**src/rtl/coso_pkg.sv**
```systemverilog
// Shared definitions for the coherent-sampler readout controller.
package coso_pkg;

    typedef enum logic [1:0] {
        StIdle    = 2'd0,
        StCapture = 2'd1,
        StAck     = 2'd2,
        StRelease = 2'd3
    } state_e;

    localparam int unsigned SyncDepth = 2;

endpackage

```
**src/rtl/sync2.sv**
```systemverilog
// Multi-flop synchroniser with asynchronous active-low clear; used for req-type crossings.
module sync2 import coso_pkg::*; #(
    parameter int unsigned Depth = SyncDepth
) (
    input  logic i_clk,
    input  logic i_rst_n,
    input  logic i_d,
    output logic o_q
);

    logic [Depth-1:0] r_sync;

    always_ff @(posedge i_clk or negedge i_rst_n) begin
        if (!i_rst_n) begin
            r_sync <= '0;
        end else begin
            r_sync <= {r_sync[Depth-2:0], i_d};
        end
    end

    assign o_q = r_sync[Depth-1];

endmodule

```
**src/rtl/coso_readout_ctrl.sv**
```systemverilog
// Sampler req/ack controller: captures counter values, packs LSBs into words, flags stuck-at-zero.
module coso_readout_ctrl import coso_pkg::*; #(
    parameter int unsigned CntWidth  = 16,
    parameter int unsigned WordWidth = 32,
    parameter int unsigned ZeroLimit = 8
) (
    input  logic                 i_clk,
    input  logic                 i_rst_n,
    input  logic                 i_req,
    input  logic [CntWidth-1:0]  i_cnt,
    output logic                 o_ack,
    output logic [CntWidth-1:0]  o_raw_cnt,
    output logic                 o_raw_valid,
    output logic [WordWidth-1:0] o_word,
    output logic                 o_word_valid,
    input  logic                 i_word_ready,
    output logic                 o_alarm
);

    localparam int unsigned BitCntW = $clog2(WordWidth);

    state_e               r_state, w_state_d;
    logic                 w_req_s;
    logic [BitCntW-1:0]   r_bit_cnt;
    logic [WordWidth-1:0] r_shift, r_word, w_shift_d;
    logic                 r_word_valid, r_ack, r_raw_valid, r_alarm;
    logic [CntWidth-1:0]  r_raw_cnt;
    logic [7:0]           r_zero_cnt, w_zero_d;
    logic                 w_capture, w_last_bit, w_full, w_accept;

    sync2 #(.Depth(SyncDepth)) u_req_sync (
        .i_clk   (i_clk),
        .i_rst_n (i_rst_n),
        .i_d     (i_req),
        .o_q     (w_req_s)
    );

    assign w_capture  = (r_state == StCapture);
    assign w_last_bit = (r_bit_cnt == BitCntW'(WordWidth - 1));
    assign w_full     = r_word_valid && w_last_bit;
    assign w_accept   = r_word_valid && i_word_ready;
    // Shift in at the MSB so the first captured bit ends up at word[0].
    assign w_shift_d  = {i_cnt[0], r_shift[WordWidth-1:1]};
    assign w_zero_d   = (i_cnt != '0)                   ? 8'd0 :
                        (r_zero_cnt < 8'(ZeroLimit))    ? r_zero_cnt + 8'd1 : r_zero_cnt;

    always_comb begin
        w_state_d = r_state;
        case (r_state)
            StIdle:    if (w_req_s && (!w_full || i_word_ready)) w_state_d = StCapture;
            StCapture: w_state_d = StAck;
            StAck:     if (!w_req_s) w_state_d = StRelease;
            StRelease: w_state_d = StIdle;
            default:   w_state_d = StIdle;
        endcase
    end

    always_ff @(posedge i_clk or negedge i_rst_n) begin
        if (!i_rst_n) begin
            r_state      <= StIdle;
            r_ack        <= 1'b0;
            r_raw_valid  <= 1'b0;
            r_raw_cnt    <= '0;
            r_shift      <= '0;
            r_bit_cnt    <= '0;
            r_word       <= '0;
            r_word_valid <= 1'b0;
            r_zero_cnt   <= '0;
            r_alarm      <= 1'b0;
        end else begin
            r_state     <= w_state_d;
            r_ack       <= (w_state_d == StAck);
            r_raw_valid <= w_capture;
            if (w_capture) begin
                r_raw_cnt  <= i_cnt;
                r_shift    <= w_shift_d;
                r_zero_cnt <= w_zero_d;
                r_bit_cnt  <= w_last_bit ? '0 : r_bit_cnt + BitCntW'(1);
                if (w_zero_d == 8'(ZeroLimit)) r_alarm <= 1'b1;
            end
            // A completing capture may coincide with the handshake on the previous word.
            if (w_capture && w_last_bit) begin
                r_word       <= w_shift_d;
                r_word_valid <= 1'b1;
            end else if (w_accept) begin
                r_word_valid <= 1'b0;
            end
        end
    end

    assign o_ack        = r_ack;
    assign o_raw_cnt    = r_raw_cnt;
    assign o_raw_valid  = r_raw_valid;
    assign o_word       = r_word;
    assign o_word_valid = r_word_valid;
    assign o_alarm      = r_alarm;

endmodule

```
**config.mk**
```make
export PLATFORM = asap7
export DESIGN_NAME = coso_readout_ctrl
export DESIGN_NICKNAME = d
export VERILOG_FILES = /design/src/rtl/coso_pkg.sv /design/src/rtl/sync2.sv /design/src/rtl/coso_readout_ctrl.sv
export SDC_FILE = /design/constraint.sdc
export NUM_CORES = 1
export LEC_CHECK = 0
export BUFFER_PORTS_ARGS = -buffer_cell BUFx2_ASAP7_75t_R
export CAP_MARGIN = 40
export CORE_AREA = 1.5 1.5 15.4 17
export CORNER = WC
export CTS_CLUSTER_SIZE = 25
export DETAILED_ROUTE_END_ITERATION = 6
export DIE_AREA = 0 0 16.9 18.5
export PLACE_DENSITY_LB_ADDON = 0.1
export SYNTH_ARGS = -nofsm -noshare
export SYNTH_HDL_FRONTEND = slang
export SYNTH_SLANG_ARGS = --single-unit
export TNS_END_PERCENT = 30
```
**constraint.sdc**
```tcl
# times in ps, capacitances in fF
create_clock -name i_clk -period 570 [get_ports i_clk]
set_input_delay 114 -clock i_clk [delete_from_list [all_inputs] [get_ports i_clk]]
set_output_delay 114 -clock i_clk [all_outputs]
set_load 0.5 [all_outputs]
```
**asap7_excerpts/config.mk**
```make
# Some lines of asap7/config.mk
# The design's config.mk overrides what is set with ?=.
export DONT_USE_CELLS          = *x1p*_ASAP7* *xp*_ASAP7*
export DONT_USE_CELLS          += SDF* ICG*
export MIN_ROUTING_LAYER       ?= M2
export MIN_CLK_ROUTING_LAYER   ?= M4
export MAX_ROUTING_LAYER       ?= M7
```
**asap7_excerpts/tech.lef**
```lef
# Some lines of asap7/lef/asap7_tech_1x_201209.lef
LAYER M1
  TYPE ROUTING ;
  DIRECTION VERTICAL ;
  PITCH 0.036 ;
  WIDTH 0.018 ;
END M1
LAYER M2
  TYPE ROUTING ;
  DIRECTION HORIZONTAL ;
  WIDTH 0.018 ;
  PITCH 0.045 0.036 ;
END M2
LAYER M3
  TYPE ROUTING ;
  DIRECTION VERTICAL ;
  PITCH 0.036 ;
  WIDTH 0.018 ;
END M3
LAYER M4
  TYPE ROUTING ;
  DIRECTION HORIZONTAL ;
  PITCH 0.048 ;
  WIDTH 0.024 ;
END M4
LAYER M5
  TYPE ROUTING ;
  DIRECTION VERTICAL ;
  PITCH 0.048 ;
  WIDTH 0.024 ;
END M5
LAYER M6
  TYPE ROUTING ;
  DIRECTION HORIZONTAL ;
  PITCH 0.064 ;
  WIDTH 0.032 ;
END M6
LAYER M7
  TYPE ROUTING ;
  DIRECTION VERTICAL ;
  PITCH 0.064 ;
  WIDTH 0.032 ;
  TYPE ROUTING ;
  DIRECTION VERTICAL ;
END M7
# Some lines of asap7/lef/asap7sc7p5t_28_R_1x_220121a.lef
SITE asap7sc7p5t
  CLASS CORE ;
  SIZE 0.054 BY 0.270 ;
END asap7sc7p5t
```
**asap7_excerpts/setRC.tcl**
```tcl
# Some lines of asap7/setRC.tcl
# Resistance in kohm and capacitance in fF, per um of wire. Final timing uses extracted values instead.
set_layer_rc -layer M2 -resistance 4.62311E-02 -capacitance 1.84542E-01
set_layer_rc -layer M3 -resistance 3.63251E-02 -capacitance 1.53955E-01
set_layer_rc -layer M4 -resistance 2.03083E-02 -capacitance 1.89434E-01
set_layer_rc -layer M5 -resistance 1.93005E-02 -capacitance 1.71593E-01
set_layer_rc -layer M6 -resistance 1.18619E-02 -capacitance 1.76146E-01
set_layer_rc -layer M7 -resistance 1.25311E-02 -capacitance 1.47030E-01
set_wire_rc -signal -resistance 3.23151E-02 -capacitance 1.73323E-01
set_wire_rc -clock -resistance 5.13971E-02 -capacitance 1.44549E-01
```
**asap7_excerpts/cells.lib**
```liberty
/* Excerpt of the cell library that the flow read, with its values unchanged. Cells: for some kinds
   of gate, the type with the most total area after synthesis (run 1). It also covers part of the
   worst setup path after synthesis (run 1). Delay tables are given for some arcs of that path. Of
   an arc's conditions, only those that set its delay on the path are kept. Units and nominal
   conditions, the same in each file, are given once. Everything else is left out. */
/* asap7/lib/NLDM/asap7sc7p5t_AO_RVT_SS_nldm_211120.lib.gz */
library (asap7sc7p5t_AO_RVT_SS_nldm_211120) {
  delay_model : table_lookup;
  capacitive_load_unit (1,ff);
  leakage_power_unit : "1pW";
  time_unit : "1ps";
  voltage_unit : "1V";
  nom_temperature : 100;
  nom_voltage : 0.63;
  operating_conditions (PVT_0P63V_100C) {
    process : 1;
    temperature : 100;
    voltage : 0.63;
  }
  cell (AOI21x1_ASAP7_75t_R) {
    area : 0.11664;
    leakage_power () {
      value : 1808.77;
    }
    pin (Y) {
      direction : output;
      function : "(!A1 * !B) + (!A2 * !B)";
    }
    pin (A1) {
      direction : input;
      capacitance : 1.02945;
    }
    pin (A2) {
      direction : input;
      capacitance : 0.885352;
    }
    pin (B) {
      direction : input;
      capacitance : 1.06635;
    }
  }
}
/* asap7/lib/NLDM/asap7sc7p5t_OA_RVT_SS_nldm_211120.lib.gz */
library (asap7sc7p5t_OA_RVT_SS_nldm_211120) {
  lu_table_template (delay_template_7x7_x1) {
    variable_1 : input_net_transition;
    variable_2 : total_output_net_capacitance;
  }
  cell (OA21x2_ASAP7_75t_R) {
    area : 0.10206;
    leakage_power () {
      value : 2495.68;
    }
    pin (Y) {
      direction : output;
      function : "(A1 * B) + (A2 * B)";
    }
    pin (A1) {
      direction : input;
      capacitance : 0.513005;
    }
    pin (A2) {
      direction : input;
      capacitance : 0.542924;
    }
    pin (B) {
      direction : input;
      capacitance : 0.531608;
    }
  }
  cell (OAI21x1_ASAP7_75t_R) {
    area : 0.11664;
    pin (Y) {
      direction : output;
      function : "(!A1 * !A2) + (!B)";
      timing () {
        related_pin : "B";
        timing_sense : negative_unate;
        timing_type : combinational;
        when : "(!A1 * A2)";
        cell_rise (delay_template_7x7_x1) {
          index_1 ("5, 10, 20, 40, 80, 160, 320");
          index_2 ("0.72, 1.44, 2.88, 5.76, 11.52, 23.04, 46.08");
          values ( \
            "8.19309, 10.6471, 15.4318, 24.8415, 43.4322, 80.3532, 154.138", \
            "10.0021, 12.4443, 17.2734, 26.6699, 45.2691, 82.1106, 155.905", \
            "13.127, 16.0985, 20.9088, 30.3401, 48.9148, 85.7386, 159.617", \
            "17.3281, 21.4782, 27.9025, 37.7898, 56.5249, 93.3597, 166.807", \
            "22.5273, 28.4069, 37.5461, 51.2348, 71.7405, 108.416, 181.954", \
            "29.4795, 37.3772, 49.853, 68.9782, 97.3954, 139.059, 212.137", \
            "37.8437, 48.1842, 65.2948, 91.8773, 131.752, 189.849, 273.82" \
          );
        }
      }
    }
    pin (A1) {
      direction : input;
      capacitance : 1.02824;
    }
    pin (A2) {
      direction : input;
      capacitance : 0.874367;
    }
    pin (B) {
      direction : input;
      capacitance : 1.16756;
    }
  }
}
/* asap7/lib/NLDM/asap7sc7p5t_SEQ_RVT_SS_nldm_220123.lib */
library (asap7sc7p5t_SEQ_RVT_SS_nldm_220123) {
  cell (DFFASRHQNx1_ASAP7_75t_R) {
    area : 0.37908;
    leakage_power () {
      value : 4004.39;
    }
    pin (QN) {
      direction : output;
      function : "IQN";
    }
    pin (CLK) {
      direction : input;
      capacitance : 0.433982;
    }
    pin (D) {
      direction : input;
      capacitance : 0.527811;
    }
    pin (RESETN) {
      direction : input;
      capacitance : 0.704025;
    }
    pin (SETN) {
      direction : input;
      capacitance : 1.02641;
    }
    ff (IQN,IQNN) {
      clear : "!SETN";
      clocked_on : "CLK";
      next_state : "!D";
      preset : "!RESETN";
    }
  }
}
/* asap7/lib/NLDM/asap7sc7p5t_SIMPLE_RVT_SS_nldm_211120.lib.gz */
library (asap7sc7p5t_SIMPLE_RVT_SS_nldm_211120) {
  lu_table_template (delay_template_7x7_x1) {
    variable_1 : input_net_transition;
    variable_2 : total_output_net_capacitance;
  }
  cell (AND3x1_ASAP7_75t_R) {
    area : 0.08748;
    leakage_power () {
      value : 1507.8;
    }
    pin (Y) {
      direction : output;
      function : "(A * B * C)";
    }
    pin (A) {
      direction : input;
      capacitance : 0.548668;
    }
    pin (B) {
      direction : input;
      capacitance : 0.511133;
    }
    pin (C) {
      direction : input;
      capacitance : 0.510343;
    }
  }
  cell (NAND2x1_ASAP7_75t_R) {
    area : 0.08748;
    leakage_power () {
      value : 1019.9;
    }
    pin (Y) {
      direction : output;
      function : "(!A) + (!B)";
    }
    pin (A) {
      direction : input;
      capacitance : 0.924899;
    }
    pin (B) {
      direction : input;
      capacitance : 0.924444;
    }
  }
  cell (OR3x1_ASAP7_75t_R) {
    area : 0.08748;
    pin (Y) {
      direction : output;
      function : "(A) + (B) + (C)";
      timing () {
        related_pin : "C";
        timing_sense : positive_unate;
        timing_type : combinational;
        cell_fall (delay_template_7x7_x1) {
          index_1 ("5, 10, 20, 40, 80, 160, 320");
          index_2 ("0.72, 1.44, 2.88, 5.76, 11.52, 23.04, 46.08");
          values ( \
            "43.1336, 48.6578, 57.6897, 73.1781, 101.795, 157.706, 269.092", \
            "44.2832, 49.8127, 58.8612, 74.3498, 102.966, 158.86, 270.26", \
            "46.2898, 51.8108, 60.8392, 76.32, 104.954, 160.882, 272.265", \
            "49.9615, 55.4759, 64.4735, 79.9924, 108.598, 164.506, 275.89", \
            "55.8616, 61.5917, 70.8082, 86.4769, 115.17, 171.063, 282.463", \
            "63.9555, 70.0792, 79.7669, 95.8531, 124.937, 181.136, 292.48", \
            "75.9836, 82.5547, 92.858, 109.67, 139.301, 195.703, 307.468" \
          );
        }
      }
    }
    pin (A) {
      direction : input;
      capacitance : 0.549179;
    }
    pin (B) {
      direction : input;
      capacitance : 0.510903;
    }
    pin (C) {
      direction : input;
      capacitance : 0.511424;
    }
  }
  cell (OR4x1_ASAP7_75t_R) {
    area : 0.10206;
    pin (Y) {
      direction : output;
      function : "(A) + (B) + (C) + (D)";
      timing () {
        related_pin : "D";
        timing_sense : positive_unate;
        timing_type : combinational;
        cell_fall (delay_template_7x7_x1) {
          index_1 ("5, 10, 20, 40, 80, 160, 320");
          index_2 ("0.72, 1.44, 2.88, 5.76, 11.52, 23.04, 46.08");
          values ( \
            "56.8821, 63.1783, 73.3117, 90.016, 119.582, 175.923, 287.422", \
            "57.9101, 64.2198, 74.318, 91.0416, 120.609, 176.954, 288.462", \
            "59.705, 66.0229, 76.118, 92.8381, 122.403, 178.752, 290.258", \
            "62.8918, 69.2171, 79.3043, 96.0238, 125.631, 181.93, 293.455", \
            "68.3739, 74.7798, 84.9038, 101.72, 131.353, 187.615, 299.114", \
            "75.2236, 81.9544, 92.5313, 109.861, 140.027, 196.596, 308.073", \
            "85.4376, 92.6479, 103.887, 121.816, 152.666, 209.758, 321.758" \
          );
        }
      }
    }
    pin (A) {
      direction : input;
      capacitance : 0.553988;
    }
    pin (B) {
      direction : input;
      capacitance : 0.50988;
    }
    pin (C) {
      direction : input;
      capacitance : 0.505853;
    }
    pin (D) {
      direction : input;
      capacitance : 0.524946;
    }
  }
}
```
======== Cells and area after synthesis (run 1), for the excerpt's cell types ========
cells by type
  cell              number  area of all instances (µm²)
  DFFASRHQNx1       99      37.529
  AND3x1            49      4.287
  OA21x2            37      3.776
  AOI21x1           32      3.732
  NAND2x1           36      3.149
  OAI21x1           7       0.816
  OR3x1             7       0.612
  OR4x1             5       0.510
  other types (13)  121     8.136
  total             393     62.548

======== Slew, load and delay along the worst setup path after synthesis (run 1) ========
Ideal clock, no wire load.
launch
  kind .................................... input port to flip-flop
  input arrival ........................... 114.0 ps
arc by arc
  cell     arc     edge in and out  input transition (ps)  fanout  load capacitance (fF)  cell delay (ps)  arrival at the output (ps)
  OR4x1    D -> Y  fall -> fall     0.0                    1       0.47                   53.7             167.7
  OR5x1    E -> Y  fall -> fall     19.7                   3       1.95                   84.7             252.4
  OR3x1    C -> Y  fall -> fall     39.4                   4       2.93                   64.6             317.0
  OR4x1    D -> Y  fall -> fall     41.0                   1       1.17                   67.0             384.0
  OAI21x1  B -> Y  fall -> rise     27.7                   1       0.53                   13.8             397.8
at the end point
  data arrival time ....................... 397.8 ps
  required time ........................... 531.2 ps
  path slack .............................. 133.3 ps

==> results of run 1 <==
==> area by class of cell <==
| class | instances | area [um^2] |
|---|---|---|
| fillers | 1069 | 133.6 |
| flip-flops and latches | 99 | 37.53 |
| multi-input cells | 211 | 20.70 |
| repair buffers | 79 | 5.949 |
| tie cells | 99 | 4.330 |
| well taps | 112 | 3.266 |
| inverters | 60 | 2.639 |
| clock buffers | 14 | 1.677 |
| clock inverters | 2 | 0.1750 |
==> through the flow <==
stage / power (mW) / util, % / cell area, um^2 / hold slack (ps)
2_1_floorplan: 0.3484 / - / 66.83 / 67.23
3_3_place_gp: 0.3895 / 35.46 / 74.42 / 69.67
3_5_place_dp: 0.3897 / 35.46 / 74.42 / 68.87
4_1_cts: 0.4851 / 36.35 / 76.27 / 8.105
5_1_grt: 0.5009 / 36.35 / 76.27 / 2.911
6_report: 0.4782 / 36.35 / 76.27 / 12.16
==> flip-flops by register name, indices dropped and copies added (netlist names) <==
| signal | cells |
|---|---|
| o_raw_cnt | 16 |
| o_alarm | 1 |
| r_state | 2 |
| r_zero_cnt | 8 |
| o_raw_valid | 1 |
| o_word_valid | 1 |
| o_ack | 1 |
| r_shift | 30 |
| u_req_sync.r_sync | 2 |
| o_word | 32 |
| r_bit_cnt | 5 |
==> power groups by stage <==
stage                     registers, mW  logic (mW)  clock network [mW]
after floorplan                   0.224       0.124                   0
after global placement            0.228       0.161                   0
after detailed placement          0.229       0.161                   0
after CTS                         0.224       0.162              0.0990
after global routing              0.227       0.171               0.103
final                             0.224       0.159              0.0959
==> kinds of logic after synthesis <==
| logic type | share of synthesized area, % |
|---|---|
| and+or+nand+nor | 15.99 |
| xor gates and xnor gates | 1.282 |
| DFF | 60.00 |
| buffers and inverters | 6.830 |
| other | 0.06993 |
| AOI/OAI and AO/OA | 15.83 |
==> worst max-delay path, cell delays in order, from the launching register on <==
cell                     delay [ps]
DFFASRHQNx1_ASAP7_75t_R         120
OR4x1_ASAP7_75t_R                69
OR3x1_ASAP7_75t_R                69
NOR2x2_ASAP7_75t_R               24
BUFx2_ASAP7_75t_R                75
AND2x2_ASAP7_75t_R               51
AO21x1_ASAP7_75t_R               23
==> worst paths after layout <==
| path | start | endpoint | slack [ps] |
|---|---|---|---|
| worst min register to register | u_req_sync.r_sync[0] | u_req_sync.r_sync[1] | 67 |
| worst min-delay path | i_req | u_req_sync.r_sync[0] | 12 |
| max in group asynchronous | i_rst_n | o_word[31] | 372 |
| min in group asynchronous | i_rst_n | o_word[13] | 48 |
| worst max register to register | r_bit_cnt[1] | o_word[31] | 109 |
| worst max-delay path | r_bit_cnt[1] | o_word[31] | 109 |
==> metal layers <==
| layer | share of wire, % | vias up | track usage [%] |
|---|---|---|---|
| M7 | 0 | - | 0 |
| M6 | 0 | 0 | 0 |
| M5 | 2.4 | 0 | 1.308 |
| M4 | 7.7 | 39 | 2.269 |
| M3 | 48 | 151 | 9.861 |
| M2 | 41 | 2311 | 10.75 |
| M1 | - | 1500 | - |
==> layout by cell type (no fill, tap or decap), types with 3 or more instances in the layout <==
master                   Yosys  final
OR3x1_ASAP7_75t_R            7      7
BUFx2_ASAP7_75t_R           19     77
AND3x1_ASAP7_75t_R          49     49
AOI21x1_ASAP7_75t_R         32     32
NOR2x1_ASAP7_75t_R           6      6
OAI21x1_ASAP7_75t_R          7      7
DFFASRHQNx1_ASAP7_75t_R     99     99
INVx1_ASAP7_75t_R           60     59
AO21x1_ASAP7_75t_R          18     18
OR4x1_ASAP7_75t_R            5      5
NAND2x1_ASAP7_75t_R         36     36
XOR2x2_ASAP7_75t_R           3      3
AND2x2_ASAP7_75t_R           3      3
BUFx10_ASAP7_75t_R           0      3
TIEHIx1_ASAP7_75t_R          1     99
OA21x2_ASAP7_75t_R          37     37
BUFx4_ASAP7_75t_R            0     10
==> impl_summary.txt, run 1 <==
----------------------------------------------------
[Clock network]
  Latest clock arrival within the worst-skew pair ... 96 ps
  H-Tree Depth ... 3
  Number of instances resized during post-cts repair ... 0
  Number of sinks driven by the clock tree ... around 100
  Clock-pin slew on the worst setup and hold paths ... 43 ps
  CTS tree ... built
  Number of buffers added to fix hold violations after cts ... 0
  Cell at the root of the clock tree ... BUFx4_ASAP7_75t_R
  Count of buffers added by post-CTS timing repair for setup ... 0
  Maximum buffer depth of the clock tree ... 2
  Number of clock buffers inserted by TritonCTS ... 9

[Run]
  Max Cap Viol ... 0

[Detailed routing]
  Routed via count divided by cell count ... about 5.9
  Starting DRT DRC Count ... 78
  M4 wire length ... 94 um
  Wire length per cell ... 1.808 um
  Detailed-route DRC error count ... 0
  Via count ... 4001
  DRT antenna net count ... 0
  Wl on M2 ... between 500 and 600 um
  Pre-antenna DRT Iters ... 3
  M3 wire len ... 590 um
  Post-Route WL ... 1222 um

[Floorplan]
  Placeable core area ... 209.8 um^2
  Initial core utilization ... 29.81%
  Die span in x ... 16.90 um
  Cell row count ... 56
  Vertical die dimension ... 18.50 um
  Total Die Area ... 312.7 um^2
  Ports placed on the boundary ... 72

[Status]
  Result of the run ... finished clean

[Hold path]
  Hold Path Cell Cnt ... 1
  Worst hold path type ... input pin to register

[Placement]
  Number of placed instances with taps included ... 660
  Number of I/O port buffers ... 71
  Worst setup slack after placement ... 89.55 ps
  Placed wire-length estimate ... around 830 um
  Placer Congestion ... 0.5118

[Synthesis]
  Cells taking the most area after synthesis ... DFFASRHQNx1_ASAP7_75t_R, AND3x1_ASAP7_75t_R, OA21x2_ASAP7_75t_R, AOI21x1_ASAP7_75t_R, NAND2x1_ASAP7_75t_R
  Yosys warning count ... 1
  Sequential element share of the synthesized area ... 60.00%
  Number of distinct library cells after synthesis ... 21
  Mapped Avg Cell Area ... around 0.16 um^2
  Most frequent cell after synthesis ... DFFASRHQNx1_ASAP7_75t_R
  Number of flip-flops and latches in the synthesized netlist ... 99
  Flip-flop cell with the highest count after synthesis ... DFFASRHQNx1_ASAP7_75t_R
  Post-synthesis instance total ... 393
  Area of the mapped netlist ... 62.55 um^2
  Ys async rst share ... 100.0%
  Share of the synthesized area in the top cell type ... 60.00%
  Most frequent cells after synthesis ... DFFASRHQNx1_ASAP7_75t_R, INVx1_ASAP7_75t_R, AND3x1_ASAP7_75t_R
  Cell taking the most area after synthesis ... DFFASRHQNx1_ASAP7_75t_R

[Critical path]
  Required arrival time at the worst endpoint ... 637 ps
  Worst r2r path cells ... 6
  Element type at the critical path start ... register
  Nature of the critical path endpoint ... register
  Highest net fanout along the worst path ... 17
  Endpoint arrival time on the critical path ... around 530 ps
  Critical path class ... register to register

[STA]
  Tightest slew margin relative to the limit ... 15.74%
  Final period util ... around four fifths
  Max-slew violation count ... 0
  Setup repair after global routing missed its margin ... false
  Slew at the pin closest to its max-slew limit ... ~270 ps
  Achievable clock frequency ... roughly 2.2 GHz
  Final setup margin ... 108.8 ps
  Final number of hold-violating endpoints ... 0
  Min Tclk post-route ... ~460 ps
  Final setup violating endpoints ... 0
  Setup skew after layout ... 6.872 ps
  TNS Setup ... 0 ps

[Pwr]
  Share of power burned in registers ... 46.8%
  Combinational fraction of design power ... 33.2%
  Total power density per cell area ... 6270 nW/um^2
  Part of the total power dissipated in the clock network ... between 20% and 30%
  P_int ... around 0.3 mW
  Leakage power ... 728.9 nW
  Switching part of the total ... 35.96%
  Switch Pwr ... 0.1719 mW
  Peak VDD IR ... 1.726 mV

[Cells and area]
  Share of cells above drive strength 1 ... between 20% and 30%
  Number of diodes added for antenna fixing ... 0
  Post-route insts no fill ... approximately 680
  Final net count ... 579
  Area growth from synthesis to final layout ... 21.94%

[Global routing]
  All-Layer GR Usage ... 4.938%
  Remaining Overflow, GRT ... 0
  Number of global-route vias before repair ... slightly below 4000
  Wire length of the first global-routing pass ... 1984 um
  Maximum number of pins on one net before global-route repair ... 52

----------------------------------------------------
Power figures use the tool's default switching activity.
==> run 2: changes to the inputs <==
- clock period: 570 -> 370 ps (I/O delays scaled with it)
==> impl_summary.txt, run 2 (synthesis gave the netlist of run 1 again) <==
----------------------------------------------------
[Status]
  Violations in the final reports ... negative setup slack
  Result of the run ... finished, violations left

[Critical path]
  Standard cell with the maximum stage delay on the critical path ... DFFASRHQNx1_ASAP7_75t_R
  Highest net fanout along the worst path ... 11
  RR Startpoint ... r_bit_cnt[0]
  Critical Path, Cell by Cell ... OR4x1 -> OR3x1 -> NOR2x2 -> BUFx6f -> BUFx12f -> OA21x2
  Worst R2R End ... o_word[19]
  Endpoint arrival time on the critical path ... around 450 ps
  Element type at the critical path start ... register
  Nature of the critical path endpoint ... register
  Worst r2r path cells ... 6
  Buf/Inv on CP ... 2
  Dominant delay contributor by cell family on the critical path ... simple AND/OR/NAND/NOR gates
  Critical path class ... register to register
  Crit-path max cell delay ... approximately 100 ps
  Required arrival time at the worst endpoint ... 438 ps
  Slack of the worst reg-to-reg path ... -15 ps

[STA]
  Max-slew violation count ... 0
  Min Tclk post-route ... 384.9 ps
  Achievable clock frequency ... 2.598 GHz
  Final setup violating endpoints ... 32
  Tightest slew margin relative to the limit ... 61.34%
  Final-layout worst hold slack ... 13.23 ps
  Final number of hold-violating endpoints ... 0
  Final setup margin ... -14.89 ps
  Slew at the pin closest to its max-slew limit ... approximately 120 ps
  Setup repair after global routing missed its margin ... true
  Final period util ... 104.0%
  Setup skew after layout ... 6.467 ps

[Clock network]
  Maximum buffer depth of the clock tree ... 2
  Latest clock arrival within the worst-skew pair ... 96 ps
  Clock-pin slew on the worst setup and hold paths ... between 40 and 50 ps
  H-Tree Depth ... 3
  Number of clock buffers inserted by TritonCTS ... 9
  Cell at the root of the clock tree ... BUFx4_ASAP7_75t_R
  CTS tree ... built
  Number of sinks driven by the clock tree ... about 100

[Cells and area]
  Share of cells above drive strength 1 ... between 20% and 30%
  Final net count ... 615
  Top library cells by usage in the layout, fill and taps aside ... DFFASRHQNx1_ASAP7_75t_R, TIEHIx1_ASAP7_75t_R, BUFx2_ASAP7_75t_R
  Number of flip-flops in the largest register ... 32
  Final non-filler cell area ... 79.80 um^2
  Number of diodes added for antenna fixing ... 0
  Fill cells ... 1064
  Area growth from synthesis to final layout ... 27.58%

[Floorplan]
  Ports placed on the boundary ... between 70 and 80
  Cell row count ... 56
  Placeable core area ... approximately 210 um^2
  Initial core utilization ... between 20% and 30%
  Die span in x ... around 17 um
  Vertical die dimension ... 18.50 um
  Total Die Area ... 312.7 um^2

[Pwr]
  Total power density per cell area ... 9343 nW/um^2
  Peak VDD IR ... 2.642 mV
  Leakage power ... 832.9 nW
  Final Power ... 0.7456 mW

[Detailed routing]
  DRT antenna net count ... 0
  Detailed-route DRC error count ... 0
  Routed via count divided by cell count ... 5.886
  Via count ... 4185
  Post-Route WL ... 1304 um
  Starting DRT DRC Count ... between 80 and 90
  Pre-antenna DRT Iters ... 3
  Wire length per cell ... 1.834 um

[Global routing]
  Number of global-route vias before repair ... slightly above 4000
  Remaining Overflow, GRT ... 0
  Wire length of the first global-routing pass ... 2098 um
  All-Layer GR Usage ... 5.234%
  Maximum number of pins on one net before global-route repair ... 47

[Placement]
  Placer Congestion ... ~0.52
  Placed wire-length estimate ... 893.7 um
  Total cell area at the placement stage ... roughly 77 um^2
  Number of I/O port buffers ... 71

[Hold path]
  Worst hold path type ... input pin to asynchronous set/reset pin

[Run]
  Max Cap Viol ... 0

----------------------------------------------------
-- run 2: changes by cell type in the layout (fill, tap and decap cells not counted) --
| cell | previous run | this run |
|---|---|---|
| BUFx2_ASAP7_75t_R | 77 | 97 |
| BUFx6f_ASAP7_75t_R | 2 | 7 |
| INVx4_ASAP7_75t_R | 2 | 3 |
| BUFx12f_ASAP7_75t_R | 0 | 3 |
| BUFx10_ASAP7_75t_R | 3 | 1 |
| BUFx5_ASAP7_75t_R | 0 | 3 |
| BUFx3_ASAP7_75t_R | 1 | 5 |
| BUFx8_ASAP7_75t_R | 0 | 1 |
-- run 2: timing repair --
action / 4_1_cts / 5_1_grt
setup endpoints to repair: 32 / 34
hold buffers: 4 / 1
resized for setup: 11 / 0
cloned: 3 / 0
hold endpoints to repair: 28 / 1
setup buffers: 2 / 1
pin swaps: 2 / 2
-- run 2: worst max path at each step --
| stage | start | endpoint | slack [ps] | cells after the start |
|---|---|---|---|---|
| global route | r_bit_cnt[0] | o_word[1] | -29 | 7 |
| CTS | r_bit_cnt[0] | o_word[28] | -18 | 6 |
| finish | r_bit_cnt[0] | o_word[19] | -15 | 6 |
| detailed placement | i_cnt[13] | r_zero_cnt[3] | -43 | 7 |
| global placement | i_cnt[13] | r_zero_cnt[3] | -38 | 7 |
| floorplan | r_bit_cnt[1] | o_word[10] | -20 | 5 |
-- run 2: layout make-up --
| class | instances | area, um^2 | share of cell area [%] |
|---|---|---|---|
| sequential | 99 | 37.53 | 47.03 |
| tap | 112 | 3.266 | 4.093 |
| clock buffer | 12 | 1.371 | 1.718 |
| inverter | 60 | 2.639 | 3.307 |
| tie | 99 | 4.330 | 5.427 |
| multi-input combinational | 211 | 20.70 | 25.95 |
| timing repair buffer | 115 | 9.696 | 12.15 |
| clock inverter | 3 | 0.2624 | 0.3289 |
-- run 2: routing by layer --
layer	vias to the layer above	wire [um]	track usage, %
M2	2416	541	11.69
M3	158	644	10.50
M6	0	0	0
M1	1571	-	-
M4	40	91	2.080
M7	-	0	0
M5	0	28	1.334
-- run 2: through the flow --
stage / worst slack, ps / TNS [ps] / util (%) / cells
floorplan: -20.16 / -637.4 / - / 491
global placement: -37.77 / -855.5 / 36.52 / 685
detailed placement: -42.91 / -836.8 / 36.52 / 685
CTS: -18.00 / -409.9 / 37.96 / 709
global route: -29.36 / -736.4 / 38.03 / 711
finish: -14.89 / -307.2 / 38.03 / 711
-- run 2: report_power, final --
group	total [mW]	internal [mW]	switching, mW
Combinational	0.267	0.122	0.145
Clock	0.137	0.0557	0.0816
Sequential	0.341	0.297	0.0440
Total	0.746	0.474	0.270
==> run 3: changes to the inputs <==
--- a/config.mk
+++ b/config.mk
@@ -18,2 +18,2 @@
 export SYNTH_SLANG_ARGS = --single-unit
-export TNS_END_PERCENT = 30
+export TNS_END_PERCENT = 50
==> constraint.sdc (replaced) <==
# times in ps, capacitances in fF
create_clock -name i_clk -period 370 [get_ports i_clk]
set_input_delay 18.5 -clock i_clk [delete_from_list [all_inputs] [get_ports i_clk]]
set_output_delay 18.5 -clock i_clk [all_outputs]
set_load 0.5 [all_outputs]
==> impl_summary.txt, run 3 (synthesis gave the netlist of run 1 again) <==
----------------------------------------------------
[Clock network]
  Maximum buffer depth of the clock tree ... 2
  CTS tree ... built
  Cell at the root of the clock tree ... BUFx4_ASAP7_75t_R
  Clock-pin slew on the worst setup and hold paths ... around 41 ps
  Number of clock buffers inserted by TritonCTS ... 9
  H-Tree Depth ... 3
  Latest clock arrival within the worst-skew pair ... 98 ps
  Number of sinks driven by the clock tree ... 99

[Critical path]
  Endpoint arrival time on the critical path ... 456 ps
  RR Startpoint ... r_bit_cnt[3]
  Required arrival time at the worst endpoint ... roughly 440 ps
  Worst R2R End ... o_word[1]
  Setup crit start ... r_bit_cnt[3]
  Element type at the critical path start ... register
  Nature of the critical path endpoint ... register
  Slack of the worst reg-to-reg path ... -16 ps
  Highest net fanout along the worst path ... 7
  Critical path class ... register to register
  Critical path capture point ... o_word[1]
  Worst r2r path cells ... 6

[Detailed routing]
  Post-Route WL ... 1275 um
  Wire length per cell ... 1.716 um
  M3 wire len ... just over 600 um
  Via count ... 4277
  Starting DRT DRC Count ... 108
  Pre-antenna DRT Iters ... 2
  M4 wire length ... 72 um
  Routed via count divided by cell count ... 5.756
  DRT antenna net count ... 0
  Detailed-route DRC error count ... 0
  Wl on M2 ... 551 um

[Floorplan]
  Placeable core area ... about 210 um^2
  Cell row count ... 56
  Initial core utilization ... 29.81%
  Die span in x ... 16.90 um
  Total Die Area ... 312.7 um^2
  Vertical die dimension ... 18.50 um
  Ports placed on the boundary ... 72

[Global routing]
  Maximum number of pins on one net before global-route repair ... 47
  All-Layer GR Usage ... 5.151%
  Wire length of the first global-routing pass ... 2101 um
  Number of global-route vias before repair ... 4126
  Remaining Overflow, GRT ... 0

[STA]
  Achievable clock frequency ... approximately 2.6 GHz
  Final setup margin ... -16.31 ps
  Final-layout worst hold slack ... 4.391 ps
  Max-slew violation count ... 0
  Final period util ... 104.4%
  Tightest slew margin relative to the limit ... 57.11%
  Setup skew after layout ... around 7.4 ps
  Min Tclk post-route ... 386.3 ps
  Slew at the pin closest to its max-slew limit ... 137.3 ps
  Setup repair after global routing missed its margin ... true
  Final number of hold-violating endpoints ... 0
  Final setup violating endpoints ... 32

[Placement]
  Number of placed instances with taps included ... approximately 680
  Worst setup slack after placement ... -17.96 ps
  Placed wire-length estimate ... between 800 and 900 um
  Placer Congestion ... 0.5259
  Number of I/O port buffers ... 71
  Total cell area at the placement stage ... 76.11 um^2

[Pwr]
  Leakage power ... 856.4 nW
  Total power density per cell area ... 9170 nW/um^2
  Peak VDD IR ... 2.863 mV

[Cells and area]
  Top library cells by usage in the layout, fill and taps aside ... BUFx2_ASAP7_75t_R, DFFASRHQNx1_ASAP7_75t_R, TIEHIx1_ASAP7_75t_R
  Final non-filler cell area ... between 80 and 90 um^2
  Number of diodes added for antenna fixing ... 0
  Share of cells above drive strength 1 ... between 30 and 40%
  Utilization after layout ... 39.12%
  Post-route insts no fill ... around 740
  Fill cells ... between 1000 and 1500
  Number of flip-flops in the largest register ... 32
  Most common cell after layout, fill and taps aside ... BUFx2_ASAP7_75t_R
  Area growth from synthesis to final layout ... 31.24%
  Final net count ... about 650

[Status]
  Result of the run ... finished, violations left
  Violations in the final reports ... negative setup slack

[Run]
  Max Cap Viol ... 0

[Hold path]
  Worst hold path type ... input pin to asynchronous set/reset pin

----------------------------------------------------
-- run 3: cell types whose count changed in the layout (fill, tap and decap cells not counted), sizes merged --
cell and change:
BUF +31, INV +1
-- run 3: cell type report --
type                       count  area (um^2)  area share [%]
inverter                      60        2.639           3.215
timing repair buffer         146        11.84           14.42
multi-input combinational    211        20.70           25.22
tap                          112        3.266           3.979
sequential                    99        37.53           45.72
tie                           99        4.330           5.275
clock inverter                 4       0.3791          0.4618
clock buffer                  12        1.400           1.705
-- run 3: per-stage QoR --
stage          setup TNS (ps)  power, mW
6_report               -426.5     0.7528
5_1_grt                -719.3     0.7873
4_1_cts                -494.7     0.7637
3_5_place_dp           -516.2     0.6124
3_3_place_gp           -534.2     0.6106
2_1_floorplan          -633.5     0.5368
-- run 3: critical path: stages, from the launching register on --
cell	delay [ps]
DFFASRHQNx1_ASAP7_75t_R	99
OR4x1_ASAP7_75t_R	68
OR3x1_ASAP7_75t_R	60
NOR2x2_ASAP7_75t_R	32
BUFx6f_ASAP7_75t_R	38
BUFx6f_ASAP7_75t_R	30
OA21x2_ASAP7_75t_R	31
-- run 3: what timing repair did --
item	in CTS	in global routing
setup buffers	4	0
hold buffers	41	0
gates cloned	3	0
hold endpoints to repair	55	0
endpoints found under the setup margin	32	32
pin swaps	5	4
-- run 3: worst min-delay path by stage --
stage	from	to	depth (start not counted)
3_3_place_gp	i_req	u_req_sync.r_sync[0]	1
6_report	i_rst_n	r_bit_cnt[2]	4
2_1_floorplan	i_rst_n	o_ack	0
3_5_place_dp	i_req	u_req_sync.r_sync[0]	1
5_1_grt	i_rst_n	r_bit_cnt[2]	4
4_1_cts	i_rst_n	r_bit_cnt[3]	4
-- run 3: report_power, final --
part	internal, mW	total, mW	switching [mW]
clock	0.0593	0.144	0.0849
combinational	0.123	0.267	0.143
sequential	0.297	0.341	0.0445
total	0.479	0.753	0.273
-- run 3: metal layers --
layer	global-route usage, %	part of all wire, %	vias up
M3	10.29	49	143
M6	0	0	0
M1	-	-	1634
M4	1.676	5.6	43
M5	1.616	2.4	0
M7	0	0	-
M2	11.63	43	2457
